`src/rtl/uart_cmd_responder_if.sv`:
```
// Bus bundle for uart_cmd_responder: UART byte stream, transmit handshake and register-bus access.
interface uart_cmd_responder_if;
  logic       rx_valid;
  logic [7:0] rx_data;
  logic       tx_valid;
  logic [7:0] tx_data;
  logic       tx_busy;
  logic       reg_wr_en;
  logic       reg_rd_en;
  logic [7:0] reg_addr;
  logic [7:0] reg_wdata;
  logic [7:0] reg_rdata;

  // Responder side
  modport master (
    input  rx_valid, rx_data, tx_busy, reg_rdata,
    output tx_valid, tx_data, reg_wr_en, reg_rd_en, reg_addr, reg_wdata
  );

  // UART / register-file side
  modport slave (
    output rx_valid, rx_data, tx_busy, reg_rdata,
    input  tx_valid, tx_data, reg_wr_en, reg_rd_en, reg_addr, reg_wdata
  );
endinterface

```
`src/rtl/uart_cmd_responder.sv`:
```
// Decodes host read/write frames from UART bytes, drives the register bus and returns one response byte.
// Optional trailing XOR checksum byte per frame when UART_CMD_CHECKSUM_EN is defined.
module uart_cmd_responder #(
  parameter int unsigned TIMEOUT_CYCLES = 50000
) (
  input  logic                 clk,
  input  logic                 rst,
  uart_cmd_responder_if.master bus,
  output logic                 busy,
  output logic                 frame_err
);
  localparam int unsigned CNT_W = $clog2(TIMEOUT_CYCLES);
  localparam logic [CNT_W-1:0] CNT_LAST = CNT_W'(TIMEOUT_CYCLES - 1);
  localparam logic [7:0] OP_WR   = 8'h57;
  localparam logic [7:0] OP_RD   = 8'h52;
  localparam logic [7:0] RSP_ACK = 8'h06;
  localparam logic [7:0] RSP_NAK = 8'h15;

  typedef enum logic [2:0] {
    S_IDLE    = 3'd0,
    S_ADDR    = 3'd1,
    S_DATA    = 3'd2,
`ifdef UART_CMD_CHECKSUM_EN
    S_CSUM    = 3'd3,
`endif
    S_ACCESS  = 3'd4,
    S_RDWAIT  = 3'd5,
    S_TX_REQ  = 3'd6,
    S_TX_WAIT = 3'd7
  } state_t;

`ifdef UART_CMD_CHECKSUM_EN
  localparam state_t S_FRAME_END = S_CSUM;
`else
  localparam state_t S_FRAME_END = S_ACCESS;
`endif

  state_t           state_q, state_d;
  logic             is_wr_q, is_wr_d;
  logic [CNT_W-1:0] cnt_q, cnt_d;
  logic             tx_valid_q, tx_valid_d;
  logic [7:0]       tx_data_q, tx_data_d;
  logic             wr_en_q, wr_en_d;
  logic             rd_en_q, rd_en_d;
  logic [7:0]       addr_q, addr_d;
  logic [7:0]       wdata_q, wdata_d;
  logic             busy_q, busy_d;
  logic             ferr_q, ferr_d;
  logic             to_tx;
  logic             waiting;
`ifdef UART_CMD_CHECKSUM_EN
  logic [7:0]       csum_q, csum_d;
`endif

  // State register
  always_ff @(posedge clk) begin
    if (rst) state_q <= S_IDLE;
    else     state_q <= state_d;
  end

  // Datapath and output registers
  always_ff @(posedge clk) begin
    if (rst) begin
      is_wr_q    <= 1'b0;
      cnt_q      <= '0;
      tx_valid_q <= 1'b0;
      tx_data_q  <= 8'h00;
      wr_en_q    <= 1'b0;
      rd_en_q    <= 1'b0;
      addr_q     <= 8'h00;
      wdata_q    <= 8'h00;
      busy_q     <= 1'b0;
      ferr_q     <= 1'b0;
`ifdef UART_CMD_CHECKSUM_EN
      csum_q     <= 8'h00;
`endif
    end else begin
      is_wr_q    <= is_wr_d;
      cnt_q      <= cnt_d;
      tx_valid_q <= tx_valid_d;
      tx_data_q  <= tx_data_d;
      wr_en_q    <= wr_en_d;
      rd_en_q    <= rd_en_d;
      addr_q     <= addr_d;
      wdata_q    <= wdata_d;
      busy_q     <= busy_d;
      ferr_q     <= ferr_d;
`ifdef UART_CMD_CHECKSUM_EN
      csum_q     <= csum_d;
`endif
    end
  end

  // Next-state and next-output logic
  always_comb begin
    state_d    = state_q;
    is_wr_d    = is_wr_q;
    cnt_d      = cnt_q;
    tx_data_d  = tx_data_q;
    addr_d     = addr_q;
    wdata_d    = wdata_q;
    tx_valid_d = 1'b0;
    wr_en_d    = 1'b0;
    rd_en_d    = 1'b0;
    ferr_d     = 1'b0;
    busy_d     = 1'b0;
    to_tx      = 1'b0;
    waiting    = 1'b0;
`ifdef UART_CMD_CHECKSUM_EN
    csum_d     = csum_q;
`endif

    case (state_q)
      S_IDLE: begin
        if (bus.rx_valid) begin
          if (bus.rx_data == OP_WR || bus.rx_data == OP_RD) begin
            is_wr_d = (bus.rx_data == OP_WR);
            cnt_d   = '0;
            state_d = S_ADDR;
`ifdef UART_CMD_CHECKSUM_EN
            csum_d  = bus.rx_data;
`endif
          end else begin
            tx_data_d = RSP_NAK;
            ferr_d    = 1'b1;
            to_tx     = 1'b1;
          end
        end
      end
      S_ADDR: begin
        waiting = 1'b1;
        if (bus.rx_valid) begin
          addr_d  = bus.rx_data;
          cnt_d   = '0;
          state_d = is_wr_q ? S_DATA : S_FRAME_END;
`ifdef UART_CMD_CHECKSUM_EN
          csum_d  = csum_q ^ bus.rx_data;
`endif
        end
      end
      S_DATA: begin
        waiting = 1'b1;
        if (bus.rx_valid) begin
          wdata_d = bus.rx_data;
          cnt_d   = '0;
          state_d = S_FRAME_END;
`ifdef UART_CMD_CHECKSUM_EN
          csum_d  = csum_q ^ bus.rx_data;
`endif
        end
      end
`ifdef UART_CMD_CHECKSUM_EN
      S_CSUM: begin
        waiting = 1'b1;
        if (bus.rx_valid) begin
          cnt_d = '0;
          if (bus.rx_data == csum_q) begin
            state_d = S_ACCESS;
          end else begin
            tx_data_d = RSP_NAK;
            ferr_d    = 1'b1;
            to_tx     = 1'b1;
          end
        end
      end
`endif
      S_ACCESS: begin
        if (is_wr_q) begin
          tx_data_d = RSP_ACK;
          to_tx     = 1'b1;
        end else begin
          state_d = S_RDWAIT;
        end
      end
      S_RDWAIT: begin
        tx_data_d = bus.reg_rdata;
        to_tx     = 1'b1;
      end
      S_TX_REQ: begin
        if (!bus.tx_busy) begin
          tx_valid_d = 1'b1;
          state_d    = S_TX_WAIT;
        end
      end
      S_TX_WAIT: begin
        // The strobe cycle is skipped: tx_busy only rises on the following cycle
        if (!tx_valid_q && !bus.tx_busy) state_d = S_IDLE;
      end
      default: state_d = S_IDLE;
    endcase

    // Inter-byte timeout; an arriving byte always beats expiry
    if (waiting && !bus.rx_valid) begin
      if (cnt_q == CNT_LAST) begin
        state_d = S_IDLE;
        ferr_d  = 1'b1;
      end else begin
        cnt_d = cnt_q + CNT_W'(1);
      end
    end

    // Response ready: strobe next cycle when the transmitter is free, else park in TX_REQ
    if (to_tx) begin
      if (!bus.tx_busy) begin
        tx_valid_d = 1'b1;
        state_d    = S_TX_WAIT;
      end else begin
        state_d = S_TX_REQ;
      end
    end

    if (bus.rx_valid && (state_q inside {S_ACCESS, S_RDWAIT, S_TX_REQ, S_TX_WAIT})) ferr_d = 1'b1;

    wr_en_d = (state_d == S_ACCESS) && is_wr_q;
    rd_en_d = (state_d == S_ACCESS) && !is_wr_q;
    busy_d  = (state_d != S_IDLE);
  end

  assign bus.tx_valid  = tx_valid_q;
  assign bus.tx_data   = tx_data_q;
  assign bus.reg_wr_en = wr_en_q;
  assign bus.reg_rd_en = rd_en_q;
  assign bus.reg_addr  = addr_q;
  assign bus.reg_wdata = wdata_q;
  assign busy          = busy_q;
  assign frame_err     = ferr_q;
endmodule

```
`src/flat_wrapper.sv`:
```
// flat-port wrapper written by rule: the top's interface ports become plain ports
module uart_cmd_responder_flat 
#(
  parameter int unsigned TIMEOUT_CYCLES = 50000
)
  (clk, rst, busy, frame_err, bus_rx_valid, bus_rx_data, bus_tx_busy, bus_reg_rdata, bus_tx_valid, bus_tx_data, bus_reg_wr_en, bus_reg_rd_en, bus_reg_addr, bus_reg_wdata);
  uart_cmd_responder_if bus_i ();
  input  logic clk;
  input  logic rst;
  output logic busy;
  output logic frame_err;
  input wire logic [$bits(bus_i.rx_valid)-1:0] bus_rx_valid;
  input wire logic [$bits(bus_i.rx_data)-1:0] bus_rx_data;
  input wire logic [$bits(bus_i.tx_busy)-1:0] bus_tx_busy;
  input wire logic [$bits(bus_i.reg_rdata)-1:0] bus_reg_rdata;
  output wire logic [$bits(bus_i.tx_valid)-1:0] bus_tx_valid;
  output wire logic [$bits(bus_i.tx_data)-1:0] bus_tx_data;
  output wire logic [$bits(bus_i.reg_wr_en)-1:0] bus_reg_wr_en;
  output wire logic [$bits(bus_i.reg_rd_en)-1:0] bus_reg_rd_en;
  output wire logic [$bits(bus_i.reg_addr)-1:0] bus_reg_addr;
  output wire logic [$bits(bus_i.reg_wdata)-1:0] bus_reg_wdata;
  assign bus_i.rx_valid = bus_rx_valid;
  assign bus_i.rx_data = bus_rx_data;
  assign bus_i.tx_busy = bus_tx_busy;
  assign bus_i.reg_rdata = bus_reg_rdata;
  assign bus_tx_valid = bus_i.tx_valid;
  assign bus_tx_data = bus_i.tx_data;
  assign bus_reg_wr_en = bus_i.reg_wr_en;
  assign bus_reg_rd_en = bus_i.reg_rd_en;
  assign bus_reg_addr = bus_i.reg_addr;
  assign bus_reg_wdata = bus_i.reg_wdata;
  uart_cmd_responder #(.TIMEOUT_CYCLES(TIMEOUT_CYCLES)) u_core (.clk(clk), .rst(rst), .bus(bus_i), .busy(busy), .frame_err(frame_err));
endmodule
```
`config.mk`:
```
export PLATFORM = ihp-sg13g2
export DESIGN_NAME = uart_cmd_responder_flat
export DESIGN_NICKNAME = d
export VERILOG_FILES = /design/src/rtl/uart_cmd_responder_if.sv /design/src/rtl/uart_cmd_responder.sv /design/src/flat_wrapper.sv
export SDC_FILE = /design/constraint.sdc
export NUM_CORES = 1
export LEC_CHECK = 0
export BUFFER_PORTS_ARGS = -buffer_cell sg13g2_buf_2
export CORE_MARGIN = 20
export CORE_UTILIZATION = 60
export CTS_CLUSTER_SIZE = 5
export DETAILED_ROUTE_END_ITERATION = 12
export GPL_TIMING_DRIVEN = 0
export PLACE_DENSITY = 0.86
export SYNTH_ARGS = -nofsm -noshare
export SYNTH_HDL_FRONTEND = slang
export SYNTH_SLANG_ARGS = --single-unit
export TNS_END_PERCENT = 30
```
`constraint.sdc`:
```
create_clock -name clk -period 1.9 [get_ports clk]
set_clock_uncertainty 0.05 [all_clocks]
set_input_delay 0.38 -clock clk [delete_from_list [all_inputs] [get_ports clk]]
set_output_delay 0.38 -clock clk [all_outputs]
set_load 0.02 [all_outputs]
```
## Word level (Yosys, flattened, before mapping)

Index checks and enable logic that the tools add are counted.

| storage, ports and cells | value |
|---|---|
| register bits | 49 |
| bits in latches | 0 |
| memory bits (writable) | 0 |
| ROM bits | 0 |
| output and inout port bits | 29 |
| logic and storage cells | 80 |
| memories kept | 0 |

| operators by class | value |
|---|---|
| add/sub/neg operators | 1 |
| multipliers | 0 |
| div/mod/pow operators | 0 |
| $lt $le $gt $ge | 0 |
| equality and inequality tests | 13 |
| shift operators | 0 |
| multiplexer cells | 36 |
| bitwise logic cells | 0 |
| reductions and logical operators | 19 |

Operators with widths:

| cell | number |
|---|---|
| $mux 16 | 5 |
| $mux 3 | 11 |
| $pmux 16 s2 | 1 |
| $mux 8 | 3 |
| $pmux 8 s3 | 1 |
| $pmux 3 s7 | 1 |
| $add 16x1->16 const B | 1 |
| $eq 16x16->1 const B | 1 |
| $eq 8x7->1 const B | 2 |
| $eq 3x3->1 const B | 5 |
| $mux 1 | 13 |
| $reduce_bool 3->1 | 2 |
| $logic_and 1x1->1 | 5 |
| $logic_not 1->1 | 4 |
| $ne 2x2->1 const B | 2 |
| $reduce_and 2->1 | 2 |
| $reduce_and 4->1 | 1 |
| $reduce_bool 4->1 | 1 |
| $eq 3x1->1 const B | 1 |
| $eq 3x2->1 const B | 1 |
| $logic_not 3->1 | 1 |
| $pmux 1 s3 | 1 |
| $reduce_and 3->1 | 1 |
| $ne 2x1->1 const B | 1 |
| other kinds (2) | 2 |

## Depth between registers and ports, before layout

Gate-level depths: netlist (run 1).

| depth | value |
|---|---|
| depth after elaboration | 10 |
| mapped depth | 8 |

## Worst setup path after synthesis (run 1)

No wires, ideal clock.

| timing | value |
|---|---|
| path kind | input -> register |
| start point | input port bus_rx_valid |
| end point | register u_core.tx_data_q[2] (netlist: u_core.bus.tx_data[2]) |
| library setup time | 0.138 ns |
| arrival time | 1.067 ns |
| setup slack | 0.645 ns |
| stages | 6 |
| buffers on the path | 2 |
| cell sequence | nor2b_1 -> buf_2 -> and2_1 -> a22oi_1 -> buf_2 -> a221oi_1 |

| on the way | value |
|---|---|
| longest elaborated chain between the ends | 2 |

Ends and longest elaborated chain:

| element | RTL line | source |
|---|---|---|
| start, declared | flat_wrapper.sv:12 | `input wire logic [$bits(bus_i.rx_valid)-1:0] bus_rx_valid;` |
| $ne 2x2->1 (no line) | - |  |
| $reduce_and 4->1 (no line) | - |  |
| end signal, assigned | uart_cmd_responder.sv:81 | `tx_data_q <= tx_data_d;` |
| end, declared | uart_cmd_responder.sv:42 | `logic [7:0] tx_data_q, tx_data_d;` |

Every way passes these cells.
A chain may end at the register's enable or synchronous reset.

## Worst setup path after layout (run 1)

| timing | value |
|---|---|
| start point | register u_core.state_q[2] |
| end point | register u_core.tx_data_q[7] (netlist: u_core.bus.tx_data[7]) |

| on the way | value |
|---|---|
| longest elaborated chain between the ends | 3 |

Ends and longest elaborated chain:

| element | RTL line | source |
|---|---|---|
| start, declared | uart_cmd_responder.sv:38 | `state_t state_q, state_d;` |
| start signal, assigned | uart_cmd_responder.sv:58 | `else state_q <= state_d;` |
| $eq 3x3->1 or $logic_not 3->1 (tied branches) | uart_cmd_responder.sv:113 | `case (state_q)` |
| $ne 2x1->1 (no line), or another cell as far along | - |  |
| $reduce_and 4->1 (no line) | - |  |

Several ways; a longest one is shown, not always the timed one.

==> reports/results.txt, run 1 <==
initial antenna violation count = 0
max-slew violations = 0
Leak Pwr = 0.123 uW
synthesis warning total = 1
CTS H-tree depth = 3
setup TNS = 0 ns
hold_buf cts = 0
crit path kind = register to register
n_taps = 0
n_diodes = 0
FILL cells = 343
final hold vios = 0
drt initial violations = 84
maxcap violations = 0
# clock sinks = 49
routed vias = 2364
Largest delay share family, worst path = buffers and inverters
most frequent cell on the critical path = buf_1
vias in the first global route = 2287
Synth Cell Area = 0.00463 sq mm
R2R setup slack = 0.16 ns
RSZ-0062 raised after global routing = no
core box area = 0.00726 sq mm
synthesis-to-finish area growth = 22.4%
Nets = 432
Synth Flop Type = dfrbpq_1
total grt overflow = 0
sw frac = 22.5%
Distinct cells, synth = 31
Worst-Skew Late Latency = 0.23 ns
sequential share of power = 63.8%
Synth top area share = 51.8%
Detail Route Antenna Nets = 0
Hold Crit Class = register to register
fin crit period = 1.74 ns
largest net degree at the start of global routing = 9
slowest stage delay, CP = 0.21 ns
Initial Util = 63.8%
Die X = 128 um
Cells after Synth = 293
Worst-path clk slew = 0.05 ns
critical-path cell list = buf_4 -> buf_1 -> nor2b_1 -> buf_2 -> buf_1 -> and2_1 -> a22oi_1 -> buf_2 -> buf_1 -> a22oi_1 -> nor2_1
routability congestion estimate = 0.526
flops & latches, synth = 49
final wirelength = 9150 um
Avg Cell Area, Syn = 15.8 sq um
Yosys top cell by area = dfrbpq_1
pwr dens = 425 mW/mm^2
ranking of synthesized cells by area = dfrbpq_1 52%, nand2_1 7.7%, a21oi_1 6.5%
WHS = 0.251 ns
Clock power frac = 17.1%
clk buf depth = 2
CTS tree = done
top post-synthesis cells by count = 49 x dfrbpq_1, 49 x nand2_1, 33 x a21oi_1
root buf cell = buf_4
period utilization = 91.8%
Die Height = 128 um
Initial DRT Pass Iterations = 4
Max VDD drop = 6470 uV
Max-Slew Margin vs Limit = 89.2%
crit path DAT = 1.80 ns
maximum fanout along the worst path = 8
drc violations = 0
first-pass GRT wire length = 14100 um
max-fanout violation count = 0
P_int = 1870 uW
combinational power share = 19.1%
status = complete, no violations
Num CTS Buffers = 9
port buffer count = 48
multi-input gate area in the final layout = 0.00200 sq mm
CP Capture Type = register
CTS resizes = 0
Final setup violation count = 0
Worst-Margin Slew = 0.270 ns
Slowest cell on crit path = a22oi_1
WL/cell = 21.9 um
Setup crit start kind = register
via/cell ratio = 5.67
worst endpoint required time = 1.96 ns
Fmax = 0.574 GHz
Switching Power = 542 uW
Register Area = 0.00240 sq mm
register area share after synthesis = 51.8%
Post-CTS Setup Inserts = 0
boundary pin count = 49
row cnt = 22
Buf/Inv on CP = 6
layout cell share with drive strength beyond 1 = 16.5%
Total GRT Usage = 7.85%
dpl hpwl = 7320 um
Total Die Area = 0.0164 sq mm
## routing by layer
| metal | vias up | GRT usage (%) | routed length (um) |
|---|---|---|---|
| Metal1 | 1251 | - | - |
| Metal4 | 0 | 0 | 243 |
| Metal3 | 60 | 12.2 | 4030 |
| Metal2 | 1053 | 20.1 | 4880 |
| Metal5 | - | 0 | 0 |
## final timing paths
kind                                start                       to  depth (start not counted)
setup / recovery        u_core.state_q[2]    u_core.bus.tx_data[7]                         11
hold / removal    u_core.bus.reg_wdata[7]  u_core.bus.reg_wdata[7]                          2
setup reg to reg        u_core.state_q[2]    u_core.bus.tx_data[7]                         11
hold reg to reg   u_core.bus.reg_wdata[7]  u_core.bus.reg_wdata[7]                          2
## power groups by stage
stage	registers, uW	logic (uW)	clock network [uW]
floorplan	1590	263	0
global placement	1550	423	0
detailed placement	1560	457	0
CTS	1540	459	425
global route	1540	506	463
finish	1540	461	413
## through the flow
step | total power [uW] | area, sq um | cells | utilization (%) | setup slack (ns)
final | 2410 | 5670 | 417 | 78.1 | 0.157
after global routing | 2510 | 5670 | 417 | 78.1 | 0.0149
after CTS | 2420 | 5670 | 417 | 78.1 | 0.178
after detailed placement | 2010 | 5500 | 401 | 75.8 | 0.102
after global placement | 1980 | 5420 | 389 | 74.6 | 0.375
after floorplan | 1850 | 4980 | 341 | - | 0.645
## area by class of cell
type,count,area share (%)
sequential,49,42.3
inverter,14,1.34
tie,49,6.27
clock inverter,7,0.672
multi-input combinational,215,35.2
timing repair buffer,60,9.21
clock buffer,9,2.30
buffer,14,2.72
## cells by family (layout without fill, tap and decap cells)
kind of cell	after synthesis	in the layout	synth area share [%]
buf+inv	28	104	4.97
flops	49	49	51.8
other cells	1	49	0.157
simple gates	141	141	27.1
compound gates	70	70	14.7
xor+xnor	4	4	1.25
## flip-flops by register name, indices dropped and copies added (netlist names)
signal	count
u_core.bus.reg_rd_en	1
u_core.bus.reg_wr_en	1
u_core.is_wr_q	1
u_core.bus.tx_data	8
u_core.state_q	3
u_core.frame_err	1
u_core.bus.reg_addr	8
u_core.bus.tx_valid	1
u_core.bus.reg_wdata	8
u_core.busy	1
u_core.cnt_q	16
## worst reg2reg max path, stage by stage, from the launching register on
cell,delay [ns]
dfrbpq_1,0.18
buf_4,0.08
buf_1,0.16
nor2b_1,0.06
buf_2,0.08
buf_1,0.13
and2_1,0.13
a22oi_1,0.21
buf_2,0.16
buf_1,0.18
a22oi_1,0.12
nor2_1,0.07
## placed cells by master (no fill, tap or decap), drive strengths merged, types with 2 or more instances in the layout
master  Yosys  layout
inv        14      21
nand2      49      49
dfrbpq     49      49
buf        14      83
nand3      13      13
xnor2       3       3
nor4        2       2
nor2b       7       7
nor2       17      17
a22oi      10      10
and3        7       7
or2         8       8
a21oi      33      33
a221oi      3       3
nor3        5       5
a21o        3       3
and2       12      12
or3         2       2
o21ai      21      21
nand4      10      10
or4         2       2
nand3b      2       2
nand2b      4       4
tiehi       1      49
No activity file was read; power rests on OpenSTA's default activity.
==> run 2, diff against run 1 <==
Settings changed: CTS_CLUSTER_SIZE 5 to 4, RECOVER_POWER set to 50.
==> run 2 against run 1 <==
Effect of this change:
- critical path depth unchanged
- highest routed layer unchanged
- routed wire length about the same
- clock power is essentially flat
- core utilization is 0.97 points lower
==> reports/results.txt, run 2 (synthesis results as in run 1) <==
root buf cell = buf_4 (unchanged)
# clock sinks = 49 (unchanged)
Fmax = 0.574 GHz (about the same)
pwr dens = 426 mW/mm^2 (was 425 mW/mm^2)
routed vias = 2370 (was 2364)
multi-input gate area in the final layout = 0.00200 sq mm (unchanged)
total grt overflow = 0 (unchanged)
Num CTS Buffers = 9 (unchanged)
maxcap violations = 0 (unchanged)
reg-to-reg startpoint = u_core.state_q[2] (unchanged)
Register Area = 0.00240 sq mm (unchanged)
status = complete, no violations (unchanged)
Worst-Margin Slew = 0.270 ns (about the same)
max-slew violations = 0 (unchanged)
commonest non-fill, non-tap cell in the layout = buf_1 (was buf_2)
Hold Path Sink = u_core.bus.reg_addr[7] (was u_core.bus.reg_wdata[7])
Largest register FFs = 16 (unchanged)
port buffer count = 48 (unchanged)
FILL cells = 356 (was 343)
WL Metal4 = 169 um (was 243 um)
final hold vios = 0 (unchanged)
layout cell share with drive strength beyond 1 = 9.11% (was 16.5%)
fin crit period = 1.74 ns (about the same)
routability congestion estimate = 0.526 (unchanged)
worst endpoint required time = 1.95 ns (was 1.96 ns)
Total Die Area = 0.0164 sq mm (unchanged)
drt initial violations = 80 (was 84)
Detail Route Antenna Nets = 0 (unchanged)
setup TNS = 0 ns (unchanged)
R2R setup slack = 0.16 ns (about the same)
Layout Utilization = 77.1% (was 78.1%)
Nets = 432 (unchanged)
DRT Metal2 WL = 4950 um (was 4880 um)
CP startpoint = u_core.state_q[2] (unchanged)
Max-Slew Margin vs Limit = 89.2% (about the same)
CP Capture Type = register (unchanged)
n_taps = 0 (unchanged)
Initial DRT Pass Iterations = 4 (unchanged)
Final setup violation count = 0 (unchanged)
Top reg by flops = u_core.cnt_q (unchanged)
crit path kind = register to register (unchanged)
max-fanout violation count = 0 (unchanged)
Hold Path Origin = u_core.bus.reg_addr[7] (was u_core.bus.reg_wdata[7])
WL/cell = 22.0 um (was 21.9 um)
initial antenna violation count = 0 (unchanged)
Total GRT Usage = 7.85% (unchanged)
dpl hpwl = 7320 um (unchanged)
first-pass GRT wire length = 14100 um (unchanged)
CTS H-tree depth = 3 (unchanged)
largest net degree at the start of global routing = 9 (unchanged)
Worst-path clk slew = 0.05 ns (about the same)
Worst-Skew Late Latency = 0.23 ns (about the same)
Post-CTS Setup Inserts = 0 (unchanged)
Hold Crit Class = register to register (unchanged)
synthesis-to-finish area growth = 20.9% (was 22.4%)
Die Height = 128 um (unchanged)
worst hold path stage count = 2 (unchanged)
drc violations = 0 (unchanged)
reg2reg path depth = 11 (unchanged)
vias in the first global route = 2287 (unchanged)
Metal3 WL post-DR = 4040 um (was 4030 um)
Leak Pwr = 0.122 uW (was 0.123 uW)
RSZ-0062 raised after global routing = no (unchanged)
Initial Util = 63.8% (unchanged)
crit path DAT = 1.80 ns (about the same)
row cnt = 22 (unchanged)
worst r2r dst = u_core.bus.tx_data[7] (unchanged)
commonest cells after routing, fill and taps aside = 50 x buf_1, 49 x nand2_1, 49 x dfrbpq_1, 49 x tiehi, 33 x a21oi_1 (was 51 x buf_2, 49 x nand2_1, 49 x dfrbpq_1, 49 x tiehi, 33 x a21oi_1)
n_diodes = 0 (unchanged)
Die X = 128 um (unchanged)
Max VDD drop = 4540 uV (was 6470 uV)
clk buf depth = 2 (unchanged)
final wirelength = 9160 um (was 9150 um)
via/cell ratio = 5.68 (was 5.67)
CTS tree = done (unchanged)
hold_buf cts = 0 (unchanged)
core box area = 0.00726 sq mm (unchanged)
CTS resizes = 0 (unchanged)
Setup crit start kind = register (unchanged)
maximum fanout along the worst path = 8 (unchanged)
boundary pin count = 49 (unchanged)
period utilization = 91.8% (about the same)
==> run 2: layer usage <==
layer	track usage [%]	part of all wire (%)	vias up
Metal1	-	-	1251
Metal2	20.1	54	1069
Metal3	12.2	44	50
Metal4	0	1.8	0
Metal5	0	0	-
==> run 2: critical path: stages (launching register included) <==
cell and delay (ns):
dfrbpq_1 0.18, buf_4 0.08, buf_1 0.16, nor2b_1 0.06, buf_2 0.08, buf_1 0.13
and2_1 0.13, a22oi_1 0.21, buf_2 0.16, buf_1 0.18, a22oi_1 0.12, nor2_1 0.07
==> run 2: cell type report <==
type,instances,share of cell area (%)
inverter,14,1.36
multi-input combinational,215,35.6
buffer,14,2.43
clock inverter,7,0.680
tie,49,6.35
sequential,49,42.8
clock buffer,9,2.33
timing repair buffer,60,8.39
==> run 2: how the worst max path moves through the flow <==
stage	endpoint	slack [ns]	depth (start not counted)
floorplan	u_core.bus.tx_data[2]	0.65	6
global placement	u_core.cnt_q[1]	0.37	7
detailed placement	u_core.bus.tx_data[2]	0.10	9
CTS	u_core.bus.tx_data[7]	0.18	11
global route	u_core.bus.tx_data[3]	0.01	11
finish	u_core.bus.tx_data[7]	0.16	11
==> run 2: through the flow <==
step	setup slack (ns)	instances	hold slack [ns]	power (uW)	area, sq um
floorplan	0.645	341	0.234	1850	4980
global placement	0.375	389	0.232	1980	5420
detailed placement	0.102	401	0.239	2010	5500
CTS	0.178	417	0.253	2420	5670
global route	0.0149	417	0.248	2490	5600
finish	0.157	417	0.251	2390	5600
==> run 2: where the power goes <==
group | switching [uW] | internal [uW] | total, uW
clock | 225 | 186 | 411
sequential | 29.5 | 1510 | 1540
combinational | 284 | 157 | 442
total | 539 | 1850 | 2390
==> run 3, diff against run 2 <==
Settings changed: CELL_PAD_IN_SITES_DETAIL_PLACEMENT set to 1, CELL_PAD_IN_SITES_GLOBAL_PLACEMENT set to 1, CORE_UTILIZATION 60 to 49, CTS_BUF_LIST set to sg13g2_buf_2, PLACE_DENSITY 0.86 to 0.88.
==> run 3 against run 2 <==
Effect of this change:
- routed wire length increased by 14%
- core utilization decreased by 16 points
- largest power group unchanged
- first-iteration DRC count increased by 85%
- via count decreased by 0.89%
- register-to-register slack improved by 0.08 ns
- non-clock buffer count unchanged
- critical path depth decreased by 1
==> reports/results.txt, run 3 (synthesis results as in run 1) <==
Leak Pwr = 0.202 uW (was 0.122 uW)
Post-CTS Setup Inserts = 0 (unchanged)
crit path DAT = 1.77 ns (was 1.80 ns)
Setup crit start kind = register (unchanged)
routability congestion estimate = 0.521 (was 0.526)
DRT Metal2 WL = 5970 um (was 4950 um)
Fmax = 0.602 GHz (was 0.574 GHz)
worst hold path stage count = 3 (was 2)
WL/cell = 25.1 um (was 22.0 um)
CTS resizes = 0 (unchanged)
# clock sinks = 49 (unchanged)
pwr dens = 417 mW/mm^2 (was 426 mW/mm^2)
hold_buf cts = 0 (unchanged)
largest net degree at the start of global routing = 9 (unchanged)
Hold Path Origin = bus_reg_rdata[7] (was u_core.bus.reg_addr[7])
CP Capture Type = register (unchanged)
Final setup violation count = 0 (unchanged)
maxcap violations = 0 (unchanged)
reg2reg path depth = 10 (was 11)
worst r2r dst = u_core.cnt_q[13] (was u_core.bus.tx_data[7])
Metal3 WL post-DR = 4280 um (was 4040 um)
WL Metal4 = 184 um (was 169 um)
Die X = 137 um (was 128 um)
final hold vios = 0 (unchanged)
boundary pin count = 49 (unchanged)
drt initial violations = 148 (was 80)
dpl hpwl = 8360 um (was 7320 um)
Largest register FFs = 16 (unchanged)
CTS tree = done (unchanged)
Nets = 432 (unchanged)
via/cell ratio = 5.63 (was 5.68)
slowest stage delay, CP = 0.23 ns (was 0.21 ns)
core box area = 0.00916 sq mm (was 0.00726 sq mm)
Worst-path clk slew = 0.09 ns (was 0.05 ns)
max-slew violations = 0 (unchanged)
Initial Util = 50.6% (was 63.8%)
drc violations = 0 (unchanged)
crit path kind = register to register (unchanged)
Hold Path Sink = u_core.bus.tx_data[7] (was u_core.bus.reg_addr[7])
routed vias = 2349 (was 2370)
max-fanout violation count = 0 (unchanged)
RSZ-0062 raised after global routing = no (unchanged)
Slowest cell on crit path = xor2_1 (was a22oi_1)
worst endpoint required time = 2.01 ns (was 1.95 ns)
synthesis-to-finish area growth = 20.1% (was 20.9%)
Max-Slew Margin vs Limit = 88.3% (was 89.2%)
total grt overflow = 0 (unchanged)
Total GRT Usage = 7.79% (was 7.85%)
Worst-Skew Late Latency = 0.27 ns (was 0.23 ns)
setup TNS = 0 ns (unchanged)
n_diodes = 0 (unchanged)
fin crit period = 1.66 ns (was 1.74 ns)
commonest cells after routing, fill and taps aside = 51 x buf_1, 49 x nand2_1, 49 x dfrbpq_1, 49 x tiehi, 33 x a21oi_1 (was 50 x buf_1, 49 x nand2_1, 49 x dfrbpq_1, 49 x tiehi, 33 x a21oi_1)
period utilization = 87.5% (was 91.8%)
R2R setup slack = 0.24 ns (was 0.16 ns)
critical-path cell list = buf_8 -> buf_1 -> xor2_1 -> and2_1 -> buf_4 -> buf_8 -> buf_1 -> nand4_1 -> nand4_1 -> o21ai_1 (was buf_4 -> buf_1 -> nor2b_1 -> buf_2 -> buf_1 -> and2_1 -> a22oi_1 -> buf_2 -> buf_1 -> a22oi_1 -> nor2_1)
port buffer count = 48 (unchanged)
row cnt = 25 (was 22)
commonest non-fill, non-tap cell in the layout = buf_1 (unchanged)
Worst-Margin Slew = 0.293 ns (was 0.270 ns)
total power = 2320 uW (was 2390 uW)
vias in the first global route = 2514 (was 2287)
Total Die Area = 0.0188 sq mm (was 0.0164 sq mm)
n_taps = 0 (unchanged)
Initial DRT Pass Iterations = 4 (unchanged)
maximum fanout along the worst path = 8 (unchanged)
layout cell share with drive strength beyond 1 = 8.87% (was 9.11%)
CTS H-tree depth = 3 (unchanged)
Max VDD drop = 3920 uV (was 4540 uV)
status = complete, no violations (unchanged)
Die Height = 137 um (was 128 um)
root buf cell = buf_2 (was buf_4)
clk buf depth = 2 (unchanged)
initial antenna violation count = 0 (unchanged)
Detail Route Antenna Nets = 0 (unchanged)
Top reg by flops = u_core.cnt_q (unchanged)
first-pass GRT wire length = 16700 um (was 14100 um)
final wirelength = 10500 um (was 9160 um)
Num CTS Buffers = 9 (unchanged)
Hold Crit Class = primary input to register (was register to register)
reg-to-reg startpoint = u_core.state_q[1] (was u_core.state_q[2])
## run 3: worst max path at each step
stage                       from                     to  slack (ns)  cells after the start
2_1_floorplan       bus_rx_valid  u_core.bus.tx_data[2]        0.65                      6
3_3_place_gp        bus_rx_valid        u_core.cnt_q[1]        0.36                      7
3_5_place_dp        bus_rx_valid      u_core.state_q[1]        0.17                     10
4_1_cts        u_core.state_q[1]       u_core.cnt_q[13]        0.24                     10
5_1_grt        u_core.state_q[2]  u_core.bus.tx_data[2]        0.08                      7
6_report       u_core.state_q[1]       u_core.cnt_q[13]        0.24                     10
## run 3: routing by layer
| layer | GRT usage (%) | part of all wire (%) | up-vias |
|---|---|---|---|
| Metal4 | 0 | 1.8 | 3 |
| Metal5 | 0 | 0.096 | - |
| Metal2 | 21.0 | 57 | 1066 |
| Metal3 | 11.4 | 41 | 40 |
| Metal1 | - | - | 1240 |
## run 3: layout make-up
type	count	area, sq um
Clock buffer	9	81.6
Inverter	14	76.2
Tie cell	49	356
Timing Repair Buffer	60	470
Fill cell	643	3600
Multi-Input combinational cell	215	2000
Buffer	14	149
Sequential cell	49	2400
Clock inverter	7	38.1
## run 3: report_power, final
part | switching [uW] | internal, uW
sequential | 31.7 | 1490
clock | 237 | 106
combinational | 289 | 163
## run 3: worst max-delay path: cells and delay by family (launching register included)
family                 cells  cell delay, ns
XOR/XNOR                   1            0.23
buffers and inverters      5            0.61
AO/OA/AOI/OAI              1            0.05
AND/OR/NAND/NOR            3            0.39
flip-flops                 1            0.21
## run 3: metrics by stage
step | utilization, % | area, sq um | hold WS (ns) | std cells | worst slack (ns)
floorplan | - | 4980 | 0.234 | 341 | 0.645
CTS | 61.4 | 5620 | 0.218 | 417 | 0.238
global route | 60.8 | 5570 | 0.208 | 417 | 0.0818
detailed placement | 60.1 | 5500 | 0.247 | 401 | 0.173
global placement | 59.1 | 5420 | 0.235 | 389 | 0.360
finish | 60.8 | 5570 | 0.223 | 417 | 0.238
